--- src/rtl/bit_serial_subtractor.sv ---
// Bit-serial subtractor: diff = a - b, computed LSB-first with one borrow flip-flop.
// Optional signed-overflow output is enabled by defining BIT_SERIAL_SUB_OVF_EN.
`timescale 1ns/1ps
module bit_serial_subtractor #(
    parameter int unsigned WIDTH = 8
) (
    input  logic             clk,
    input  logic             reset,
    input  logic             start,
    input  logic             clr,
    input  logic [WIDTH-1:0] a,
    input  logic [WIDTH-1:0] b,
    output logic [WIDTH-1:0] diff,
    output logic             bout,
    output logic             busy,
`ifdef BIT_SERIAL_SUB_OVF_EN
    output logic             done,
    output logic             ovf
`else
    output logic             done
`endif
);

    localparam int unsigned CW = (WIDTH > 1) ? $clog2(WIDTH) : 1;

    typedef enum logic {
        IDLE,
        SHIFT
    } state_t;

    state_t           r_state;
    logic [WIDTH-1:0] r_sreg_a;
    logic [WIDTH-1:0] r_sreg_b;
    logic [WIDTH-1:0] r_diff;
    logic [CW-1:0]    r_count;
    logic             r_borrow;
    logic             r_bout;
    logic             r_done;
    logic             w_d;
    logic             w_borrow_next;
    logic             w_last;

    assign w_d           = r_sreg_a[0] ^ r_sreg_b[0] ^ r_borrow;
    assign w_borrow_next = (~r_sreg_a[0] & r_sreg_b[0]) | (~(r_sreg_a[0] ^ r_sreg_b[0]) & r_borrow);
    assign w_last        = (r_count == CW'(WIDTH - 1));

`ifdef BIT_SERIAL_SUB_OVF_EN
    logic r_a_msb;
    logic r_b_msb;
    logic r_ovf;

    // On the final shift w_d is the result MSB.
    always_ff @(posedge clk or negedge reset) begin
        if (!reset) begin
            r_a_msb <= 1'b0;
            r_b_msb <= 1'b0;
            r_ovf   <= 1'b0;
        end else if (clr) begin
            r_ovf   <= 1'b0;
        end else if (r_state == IDLE && start) begin
            r_a_msb <= a[WIDTH-1];
            r_b_msb <= b[WIDTH-1];
            r_ovf   <= 1'b0;
        end else if (r_state == SHIFT && w_last) begin
            r_ovf   <= (r_a_msb != r_b_msb) && (w_d != r_a_msb);
        end
    end

    assign ovf = r_ovf;
`endif

    always_ff @(posedge clk or negedge reset) begin
        if (!reset) begin
            r_state  <= IDLE;
            r_sreg_a <= '0;
            r_sreg_b <= '0;
            r_diff   <= '0;
            r_count  <= '0;
            r_borrow <= 1'b0;
            r_bout   <= 1'b0;
            r_done   <= 1'b0;
        end else if (clr) begin
            r_state  <= IDLE;
            r_sreg_a <= '0;
            r_sreg_b <= '0;
            r_diff   <= '0;
            r_count  <= '0;
            r_borrow <= 1'b0;
            r_bout   <= 1'b0;
            r_done   <= 1'b0;
        end else begin
            r_done <= 1'b0;
            case (r_state)
                IDLE: begin
                    if (start) begin
                        r_sreg_a <= a;
                        r_sreg_b <= b;
                        r_diff   <= '0;
                        r_count  <= '0;
                        r_borrow <= 1'b0;
                        r_state  <= SHIFT;
                    end
                end
                SHIFT: begin
                    r_diff   <= {w_d, r_diff[WIDTH-1:1]};
                    r_sreg_a <= {1'b0, r_sreg_a[WIDTH-1:1]};
                    r_sreg_b <= {1'b0, r_sreg_b[WIDTH-1:1]};
                    r_borrow <= w_borrow_next;
                    r_count  <= r_count + 1'b1;
                    if (w_last) begin
                        r_bout  <= w_borrow_next;
                        r_done  <= 1'b1;
                        r_state <= IDLE;
                    end
                end
                default: r_state <= IDLE;
            endcase
        end
    end

    assign diff = r_diff;
    assign bout = r_bout;
    assign busy = (r_state == SHIFT);
    assign done = r_done;

endmodule

--- config.mk ---
export PLATFORM = asap7
export DESIGN_NAME = bit_serial_subtractor
export DESIGN_NICKNAME = d
export VERILOG_FILES = /design/src/rtl/bit_serial_subtractor.sv
export SDC_FILE = /design/constraint.sdc
export NUM_CORES = 1
export LEC_CHECK = 0
export BUFFER_PORTS_ARGS = -buffer_cell BUFx2_ASAP7_75t_R
export CORE_UTILIZATION = 35
export CORNER = WC
export DETAILED_ROUTE_END_ITERATION = 12
export GPL_ROUTABILITY_DRIVEN = 1
export PLACE_DENSITY = 0.56
export RECOVER_POWER = 100
export SETUP_SLACK_MARGIN = 20.0
export SYNTH_ARGS = -nofsm -noshare
export SYNTH_HDL_FRONTEND = slang
export SYNTH_SLANG_ARGS = --single-unit
--- constraint.sdc ---
# times in ps, capacitances in fF
create_clock -name clk -period 450 [get_ports clk]
set_clock_uncertainty 15 [all_clocks]
set_input_delay 135 -clock clk [delete_from_list [all_inputs] [get_ports clk]]
set_output_delay 135 -clock clk [all_outputs]
set_load 3 [all_outputs]
# == Yosys cells after proc, flatten, opt, wreduce, memory -nomap -nowiden ==
# Index checks and enable logic that the tools add are counted.
# totals
reg_bits,31
latch_bits,0
ram_bits,0
romBits,0
in_bits,20
out_inout_bits,11
mem_count,0
# classes
n_addsub,1
mul,0
n_div,0
order_cmp,0
n_eq_ne,2
shifts,0
muxes,25
n_bitwise,8
n_reduce_logical,3
# ops
cell,n
8-bit 2-to-1 mux,6
8-bit case mux with 2 select lines,3
1-bit 2-to-1 mux,11
3-bit 2-to-1 mux,2
3-bit case mux with 2 select lines,1
1-bit case mux with 2 select lines,2
2-bit nonzero test,2
3-bit by 1-bit adder with 3-bit output (second input constant),1
3-bit equality test (second input constant),1
3-bit inequality test (second input constant),1
1-bit inverter,3
1-bit bitwise AND,2
2-bit AND reduction,1
1-bit bitwise XOR,2
1-bit OR,1

# == Longest topological paths before layout ==
# Gate-level depths: netlist of run 1.
# depth
ltp_word,7
mapped_depth,6

# == Worst setup path after synthesis of run 1 ==
# Ideal clock, no wire load.
# synth_path
kind,in2reg
from,input port clr
to,register r_count[1]
arrival_time_ps,305.6
t_required_ps,396.7
slack_ps,91.1
path_stages,5
cell_sequence,BUFx4f OR2x4 OR2x2 AO21x1 OAI21x1
# synth_via
elab_chain_cells,1
# synth_lines
element,line,source
"start, declared",10,"input logic clr,"
3-bit inequality test (no source line) or 3-bit 2-to-1 mux (tied branches),n/a,
"end signal, assigned",109,r_count <= r_count + 1'b1;
"end, declared",35,logic [CW-1:0] r_count;
# Several ways; a longest one is shown, not always the timed one.
# A chain may end at the register's enable or synchronous reset.

# == Final worst setup path of run 1 ==
# layout_path
from,register r_state (netlist: busy)
to,output port busy
# layout_lines
element,line,source
"start, declared",31,state_t r_state;
"start signal, assigned",74,r_state <= IDLE;
"start signal, assigned",83,r_state <= IDLE;
"start signal, assigned",101,r_state <= SHIFT;
"end, declared",15,"output logic busy,"
# No word-level cell between the ends.

==> metrics, run 1 <==
outcome finished clean; 1st-iter DRT viols 36; Hold-fix buffers, CTS 0; ANT cells 0; area added between synthesis and finish 24.68%; WL final around 400 um; I/O pin total 31; Psw 0.03534 mW; PD cells 3888 mW/mm^2; synth top area cells DFFASRHQNx1, AOI211x1, OA211x2; Rel. slew slack between 30% and 40%; row cnt 29; DR vias/cell 5.870; final setup TNS 0 ps; clock share of power 38.4%; MaxCap Viol Count 0; register bit total from synthesis 31; WL/cell roughly 1.5 um; Pre-Repair DR Iteration Count 3; layout cell share with drive strength beyond 1 34.98%; RePlAce Congestion roughly 0.51; global-route wire length before repair about 670 um; Avg Inst Size Synth about 0.17 um^2; CP Data Arrival Time 259 ps; VDD IR max 0.001160 V; antenna-violating nets left 0; crit path cell chain INVx3 > BUFx2; # setup viols final 0; Max clock buf depth 2; number of global-route vias before repair ~1.5k; final instance area 28.43 um^2; Hold WC Path Type flip-flop to flip-flop; largest net degree at the start of global routing 32; TritonCTS clock tree built; slowest stage delay, CP around 110 ps; Power Total roughly 0.11 mW; Max Freq about 2.4 GHz; CP max FO 8; crit-path leading delay family flip-flops; post-synth top area cell DFFASRHQNx1; clock root cell BUFx2; Final Cycle Share 90.96%; Post-DP Area 27.19 um^2; number of CTS-inserted buffers 5; minimum clock period between 400 and 500 ps; die outline width between 10 and 15 um; IO Port Bufs 30; grt ovf 0; Yosys warning count 1; Int Pwr 0.07499 mW; total track usage 5.220%; Reg power frac 41.8%; die area slightly above 100 um^2; routed vias 1,532; Syn Inst Count 135; Max Slew Vio Count 0; DP Wirelength 286.4 um; Static Leak 229.8 nW; slowest CP cell DFFASRHQNx1; worst path bufs/invs 2; Worst setup EP type output port; post-synth top area share 51.53%; Post-Syn Area roughly 23 um^2; Sw Ratio 31.96%; H-tree level count 2; Worst-Skew Late Latency 74 ps; Nets about 220; Std-Cell Core Area 62.58 um^2; Synth cell types 24; endpoints failing hold 0; CP Launch Type flip-flop; Least-Margin Pin Slew 214.6 ps; WS Path Type flip-flop to output port; Gate power share ~20%; Fillers 333; Die Span Y 10.07 um; Initial Util 36.44%; sequential element share of the synthesized area 51.53%; Fin Hold WS approximately 66 ps; Clock Pin Slew Worst Setup and Hold Paths 46 ps; drc violations 0; CTS Sinks 31; unrepaired setup endpoints after global routing no; worst endpoint required time approximately 300 ps
==> state kept, by name, indices dropped and copies added, names as in the netlist <==
register	count
bout	1
busy	1
r_borrow	1
r_sreg_b	8
r_count	3
diff	8
done	1
r_sreg_a	8
==> per-layer routing <==
| metal | vias up | wire (um) | track usage [%] |
|---|---|---|---|
| M7 | - | 0 | 0 |
| M2 | 874 | 147 | 10.43 |
| M1 | 568 | - | - |
| M4 | 18 | 40 | 2.960 |
| M6 | 0 | 0 | 0 |
| M5 | 0 | 15 | 1.986 |
| M3 | 72 | 195 | 10.26 |
==> stage by stage <==
step | worst slack [ps] | util, % | instances
after floorplan | 91.13 | - | 165
after global placement | 63.40 | 43.45 | 247
after detailed placement | 60.79 | 43.45 | 247
after CTS | 25.10 | 44.78 | 255
after global routing | 28.26 | 45.43 | 261
final | 40.66 | 45.43 | 261
==> synth_stat cells <==
cell type / count
FAx1: 1
OR2x4: 1
AOI211x1: 14
INVx2: 1
TIEHIx1: 1
OR4x2: 1
BUFx3: 5
DFFASRHQNx1: 31
NOR2x1: 5
AO21x1: 4
OR2x2: 1
OR4x1: 1
OR3x1: 1
AND2x2: 1
BUFx6f: 3
BUFx2: 2
NAND2x1: 15
BUFx4f: 2
OA211x2: 15
OAI21x1: 3
AND3x1: 2
INVx1: 15
OAI22x1: 9
OA21x2: 1
==> kinds of logic after synthesis <==
family | after synthesis | synth area share [%]
adder cells (fa/ha/maj) | 1 | 0.8951
flip-flops | 31 | 51.53
AO/OA/AOI/OAI | 46 | 27.69
buffers and inverters | 28 | 8.632
AND/OR/NAND/NOR | 28 | 11.06
other | 1 | 0.1918
==> final timing paths <==
kind	from	end	slack [ps]	cells past startpoint
max reg2reg	busy	r_count[1]	60	5
min	r_sreg_a[1]	r_sreg_a[0]	66	1
min in group asynchronous	reset	r_sreg_b[6]	82	1
max in group asynchronous	reset	r_sreg_a[3]	289	1
max	busy	busy	41	2
min reg2reg	r_sreg_a[1]	r_sreg_a[0]	66	1
==> cell usage in the layout (no fill, tap or decap) <==
| cell | n |
|---|---|
| OA21x2 | 1 |
| BUFx8 | 1 |
| BUFx2 | 47 |
| NAND2x1 | 15 |
| TIEHIx1 | 31 |
| AO21x1 | 4 |
| OR4x1 | 1 |
| OR2x2 | 2 |
| OR4x2 | 1 |
| INVx1 | 15 |
| DFFASRHQNx1 | 31 |
| BUFx10 | 1 |
| OR3x1 | 1 |
| AOI211x1 | 14 |
| BUFx3 | 1 |
| NOR2x1 | 5 |
| OAI22x1 | 9 |
| AND3x1 | 2 |
| OA211x2 | 15 |
| FAx1 | 1 |
| OAI21x1 | 3 |
| AND2x2 | 1 |
| INVx3 | 1 |
==> power groups by stage <==
stage	clock, mW	sequential (mW)	combinational, mW
floorplan	0	0.0470	0.0172
global placement	0	0.0476	0.0206
detailed placement	0	0.0476	0.0207
CTS	0.0433	0.0462	0.0212
global route	0.0452	0.0464	0.0233
finish	0.0424	0.0462	0.0219
==> cell type report <==
class,instances,area (um^2),area share [%]
clock buffers,7,0.7436,2.615
flip-flops and latches,31,11.75,41.33
inverters,16,0.7290,2.564
repair buffers,43,3.149,11.08
well taps,58,1.691,5.949
tie cells,31,1.356,4.769
multi-input cells,75,9.010,31.69
==> timing repair <==
item                                    4_1_cts  5_1_grt
endpoints found under the setup margin        1        1
gates resized for setup                       1        0
setup buffers                                 1        6
cloned                                        0        0
Note: power is estimated with default switching activity, not from simulation.
==> run 2, diff against run 1 <==
--- a/config.mk
+++ b/config.mk
@@ -5,12 +5,13 @@
 export SDC_FILE = /design/constraint.sdc
 export NUM_CORES = 1
 export LEC_CHECK = 0
+export ABC_AREA = 1
 export BUFFER_PORTS_ARGS = -buffer_cell BUFx2_ASAP7_75t_R
-export CORE_UTILIZATION = 35
+export CORE_UTILIZATION = 47
 export CORNER = WC
 export DETAILED_ROUTE_END_ITERATION = 12
 export GPL_ROUTABILITY_DRIVEN = 1
-export PLACE_DENSITY = 0.56
+export PLACE_DENSITY = 0.69
 export RECOVER_POWER = 100
 export SETUP_SLACK_MARGIN = 20.0
 export SYNTH_ARGS = -nofsm -noshare
==> constraint.sdc (replaced) <==
# times in ps, capacitances in fF
create_clock -name clk -period 528 [get_ports clk]
set_clock_uncertainty 15 [all_clocks]
set_input_delay 158.4 -clock clk [delete_from_list [all_inputs] [get_ports clk]]
set_output_delay 158.4 -clock clk [all_outputs]
set_load 3 [all_outputs]
==> run 2 against run 1 <==
Against the previous run: global-route usage grew 1.2 points; sequential cell count is the same; setup slack gained 11 ps; sequential share of layout area shrank 4.4 points; total power shrank 4.9%; critical path type is now flip-flop to flip-flop; highest routed layer unchanged.
==> metrics, run 2 <==
# setup viols final 0; dominant synthesized flop cell DFFASRHQNx1; Hold WC Path Type flip-flop to flip-flop; CP Launch Type flip-flop; Avg Inst Size Synth 0.1456 um^2; DR vias/cell around 5.7; commonest non-fill, non-tap cell in the layout BUFx2; number of global-route vias before repair 1,712; Clock Pin Slew Worst Setup and Hold Paths 48 ps; most frequent cells in the layout BUFx2, OAI21x1, INVx1, DFFASRHQNx1, TIEHIx1; Worst setup EP type flip-flop; WL/cell 1.405 um; slowest CP cell DFFASRHQNx1; Final Cycle Share 90.25%; crit-path leading delay family flip-flops; IO Port Bufs 30; 1st-iter DRT viols 37; VDD IR max 0.0006809 V; postcts setup bufs 0; PD cells 3306 mW/mm^2; crit path cell chain INVx4 > NOR2x1 > NAND2x1 > INVx2 > OAI21x1; MaxCap Viol Count 0; cts repair resizes 0; post-synth top area share 44.12%; worst path bufs/invs 2; row cnt 27; CTS Sinks 31; register bit total from synthesis 31; slowest stage delay, CP between 100 and 150 ps; largest net degree at the start of global routing 32; endpoints failing hold 0; Max Slew Vio Count 0; cell with the most instances after synthesis OAI21x1; routed vias 1,705; TritonCTS clock tree built; sequential element share of the synthesized area 44.12%; Synth async-reset ratio 100.0%; drc violations 0; global-route wire length before repair 737 um; ANT cells 0; most frequent cells after synthesis OAI21x1, DFFASRHQNx1, INVx1, NOR2x1, NAND3x1; outcome finished clean; grt ovf 0; RePlAce Congestion about 0.52; synth top area cells DFFASRHQNx1, OAI21x1, NAND3x1; Syn Inst Count 183; WS Path Type flip-flop to flip-flop; area added between synthesis and finish 19.43%; Post-DP Area between 30 and 40 um^2; final instance area 31.81 um^2; H-tree level count 2; die area 90.78 um^2; total track usage 6.433%; WL final 420 um; DP Wirelength about 300 um; Max clock buf depth 2; Static Leak between 200 and 300 nW; Rel. slew slack 34.20%; Std-Cell Core Area 54.33 um^2; Nets around 270; Worst-Skew Late Latency 76 ps; Die Span Y 9.528 um; post-synth top area cell DFFASRHQNx1; I/O pin total 31; worst endpoint required time 554 ps; die outline width 9.528 um; antenna-violating nets left 0; CP Data Arrival Time 502 ps; clock root cell BUFx2; Yosys warning count 1; CP max FO 14; layout cell share with drive strength beyond 1 roughly 25%; number of CTS-inserted buffers 5; Hold-fix buffers, CTS 0; final setup TNS 0 ps; Pre-Repair DR Iteration Count 3; unrepaired setup endpoints after global routing no; Least-Margin Pin Slew 210.6 ps; Synth cell types 18; Worst R2R Setup Slack 52 ps; minimum clock period 476.5 ps; Post-Syn Area 26.64 um^2; Max Freq 2.099 GHz; Initial Util 49.03%
==> run 2: cell count changes in the layout (fill, tap and decap cells not counted), moves of 3 or more <==
cell	previous run	this run
OAI21x1	3	35
NAND3x1	0	17
INVx1	15	31
AND2x2	1	16
OA211x2	15	0
AOI211x1	14	0
NOR2x1	5	19
BUFx2	47	39
NAND2x1	15	8
AO21x1	4	0
INVx2	0	3
==> run 2: worst register-to-register path: stages (launching register included) <==
cell and delay, ps:
DFFASRHQNx1 131, INVx4 22, NOR2x1 22, NAND2x1 97
INVx2 112, OAI21x1 42
==> run 2: through the flow <==
stage          worst slack, ps  cells  hold WS (ps)  util [%]  total power, mW
3_3_place_gp             88.86    291         70.43     57.41          0.06966
4_1_cts                  78.35    299         71.76     58.88           0.1062
3_5_place_dp             86.19    291         71.93     57.41          0.06975
6_report                 51.50    299         71.43     58.56           0.1052
2_1_floorplan            121.6    213         66.29         -          0.06497
5_1_grt                  36.78    299         73.01     58.56           0.1089
==> run 2: cells by family after synthesis <==
| family | after synthesis | synth area share (%) |
|---|---|---|
| simple gates | 60 | 24.79 |
| buf+inv | 45 | 9.360 |
| fa+ha+maj | 1 | 0.7663 |
| other cells | 1 | 0.1642 |
| flops | 31 | 44.12 |
| compound gates | 45 | 20.80 |
==> run 2: layout make-up <==
type	instances	area, um^2
clock buffers	7	0.7144
inverters	35	1.618
tie cells	31	1.356
multi-input cells	106	12.23
well taps	54	1.575
repair buffers	34	2.479
clock inverters	1	0.08748
fillers	321	22.51
flip-flops and latches	31	11.75
==> run 2: metal layers <==
layer,wire [um],share of wire (%),GRT usage [%]
M2,160,38,13.69
M3,206,49,12.46
M4,34,8.1,2.802
M5,18,4.3,2.639
M6,0,0,0
M7,0,0,0
==> run 2: path summary, 6_finish.rpt <==
path / depth (start not counted) / end / startpoint
worst min-delay path: 1 / diff[0] / diff[0]
worst min register to register: 1 / diff[0] / diff[0]
worst max register to register: 5 / r_sreg_a[5] / busy
max in group asynchronous: 1 / r_sreg_a[4] / reset
worst max-delay path: 5 / r_sreg_a[5] / busy
min in group asynchronous: 1 / r_sreg_b[3] / reset
==> run 2: power by group <==
part           internal (mW)  switching (mW)  leakage (nW)  total, mW
combinational        0.00916          0.0172           212     0.0266
sequential            0.0385         0.00295          60.5     0.0415
clock                 0.0182          0.0188          12.7     0.0371
total                 0.0659          0.0390           285      0.105
==> run 3, diff against run 2 <==
--- a/config.mk
+++ b/config.mk
@@ -5,13 +5,12 @@
 export SDC_FILE = /design/constraint.sdc
 export NUM_CORES = 1
 export LEC_CHECK = 0
-export ABC_AREA = 1
 export BUFFER_PORTS_ARGS = -buffer_cell BUFx2_ASAP7_75t_R
 export CORE_UTILIZATION = 47
 export CORNER = WC
 export DETAILED_ROUTE_END_ITERATION = 12
 export GPL_ROUTABILITY_DRIVEN = 1
-export PLACE_DENSITY = 0.69
+export PLACE_DENSITY = 0.7
 export RECOVER_POWER = 100
 export SETUP_SLACK_MARGIN = 20.0
 export SYNTH_ARGS = -nofsm -noshare
==> run 3 against run 2 <==
Against the previous run: die area down 11%; global-route usage up 0.21 points; non-clock buffer count unchanged; critical path type is now flip-flop to output port; largest cell class is now registers; highest routed layer unchanged.
==> metrics, run 3 (synthesis gave the netlist of run 1 again) <==
Final Cycle Share 89.10%; number of global-route vias before repair 1,425; area added between synthesis and finish 20.65%; layout cell share with drive strength beyond 1 32.31%; DP Worst Slack 98.89 ps; CTS Sinks 31; antenna-violating nets left 0; slowest stage delay, CP approximately 120 ps; Die Span Y 8.965 um; WL final 391 um; Max clock buf depth 2; Worst setup EP type output port; unrepaired setup endpoints after global routing no; ANT cells 0; I/O pin total 31; WL/cell roughly 1.6 um; Max Slew Vio Count 0; CP Launch Type flip-flop; PD cells approximately 3300 mW/mm^2; Static Leak 218.1 nW; drc violations 0; Hold WC Path Type flip-flop to flip-flop; cts repair resizes 0; Fillers between 200 and 300; die outline width 8.965 um; Clock Pin Slew Worst Setup and Hold Paths 47 ps; outcome finished clean; area occupied by multi-input gates between 9 and 10 um^2; endpoints failing hold 0; RePlAce Congestion 0.4869; crit-path leading delay family flip-flops; grt ovf 0; CP max FO 9; minimum clock period around 470 ps; DP Wirelength 284.2 um; MaxCap Viol Count 0; Nets 215; Std-Cell Core Area 46.66 um^2; Hold-fix buffers, CTS 0; worst endpoint required time 355 ps; global-route wire length before repair 658 um; WS Path Type flip-flop to output port; routed vias 1,485; Initial Util 48.87%; final setup TNS 0 ps; most frequent cells in the layout BUFx2, DFFASRHQNx1, TIEHIx1; Fin Hold WS ~69 ps; number of CTS-inserted buffers 5; worst path bufs/invs 2; Least-Margin Pin Slew between 200 and 250 ps; worst setup margin 57.57 ps; VDD IR max 0.0008588 V; total track usage 6.644%; H-tree level count 2; slowest CP cell DFFASRHQNx1; Pre-Repair DR Iteration Count 4; largest net degree at the start of global routing 34; commonest non-fill, non-tap cell in the layout BUFx2; row cnt 25; Worst-Skew Late Latency 74 ps; TritonCTS clock tree built; IO Port Bufs 30; CP Data Arrival Time 297 ps; Rel. slew slack between 30% and 40%; FF/Latch Area 11.75 um^2; postcts setup bufs 0; Max Freq 2.126 GHz; DR vias/cell 6.061; Power Total 0.09149 mW; crit path cell chain INVx2 > BUFx2; clock root cell BUFx2; 1st-iter DRT viols 62; # setup viols final 0; die area 80.37 um^2
-- run 3: cell types whose count changed in the layout (fill, tap and decap cells not counted), moves of 4 or more --
cell,delta
NOR2x1,-14
AND2x2,-15
AO21x1,+4
OA211x2,+15
AOI211x1,+14
NAND2x1,+7
INVx1,-16
NAND3x1,-17
OAI21x1,-32
-- run 3: power by group --
| part | internal, mW | switching, mW |
|---|---|---|
| clock | 0.0166 | 0.0178 |
| combinational | 0.00725 | 0.0102 |
| sequential | 0.0372 | 0.00218 |
-- run 3: final timing paths --
check                                 start           to  slack, ps  depth (start not counted)
max in group asynchronous             reset  r_sreg_a[1]        348                          1
worst max-delay path                   busy         busy         58                          2
worst max register to register         busy   r_count[1]        136                          4
min in group asynchronous             reset   r_count[1]        100                          1
worst min register to register  r_sreg_a[1]  r_sreg_a[0]         69                          1
worst min-delay path            r_sreg_a[1]  r_sreg_a[0]         69                          1
-- run 3: routing by layer --
metal	up-vias	GRT usage (%)	wire length, um	share of wire, %
M7	-	0	0	0
M6	0	0	0	0
M5	0	2.912	17	4.3
M4	21	3.410	41	10
M3	95	13.20	197	50
M2	818	13.13	135	35
M1	551	-	-	-
-- run 3: stage by stage --
step	cell area [um^2]	util, %	instances
floorplan	24.12	-	165
global placement	26.81	57.47	237
detailed placement	26.81	57.47	237
CTS	27.53	59.00	245
global route	27.51	58.97	245
finish	27.51	58.97	245
-- run 3: layout make-up --
class | instances | share of cell area, %
multi-input cells | 75 | 32.86
tie cells | 31 | 4.928
flip-flops and latches | 31 | 42.71
clock buffers | 8 | 2.597
inverters | 16 | 2.597
well taps | 50 | 5.299
repair buffers | 34 | 9.009
-- run 3: worst reg2reg max path: stages, from the launching register on --
cell	delay [ps]
DFFASRHQNx1	112
INVx2	45
OR3x1	112
AO21x1	63
OAI21x1	13
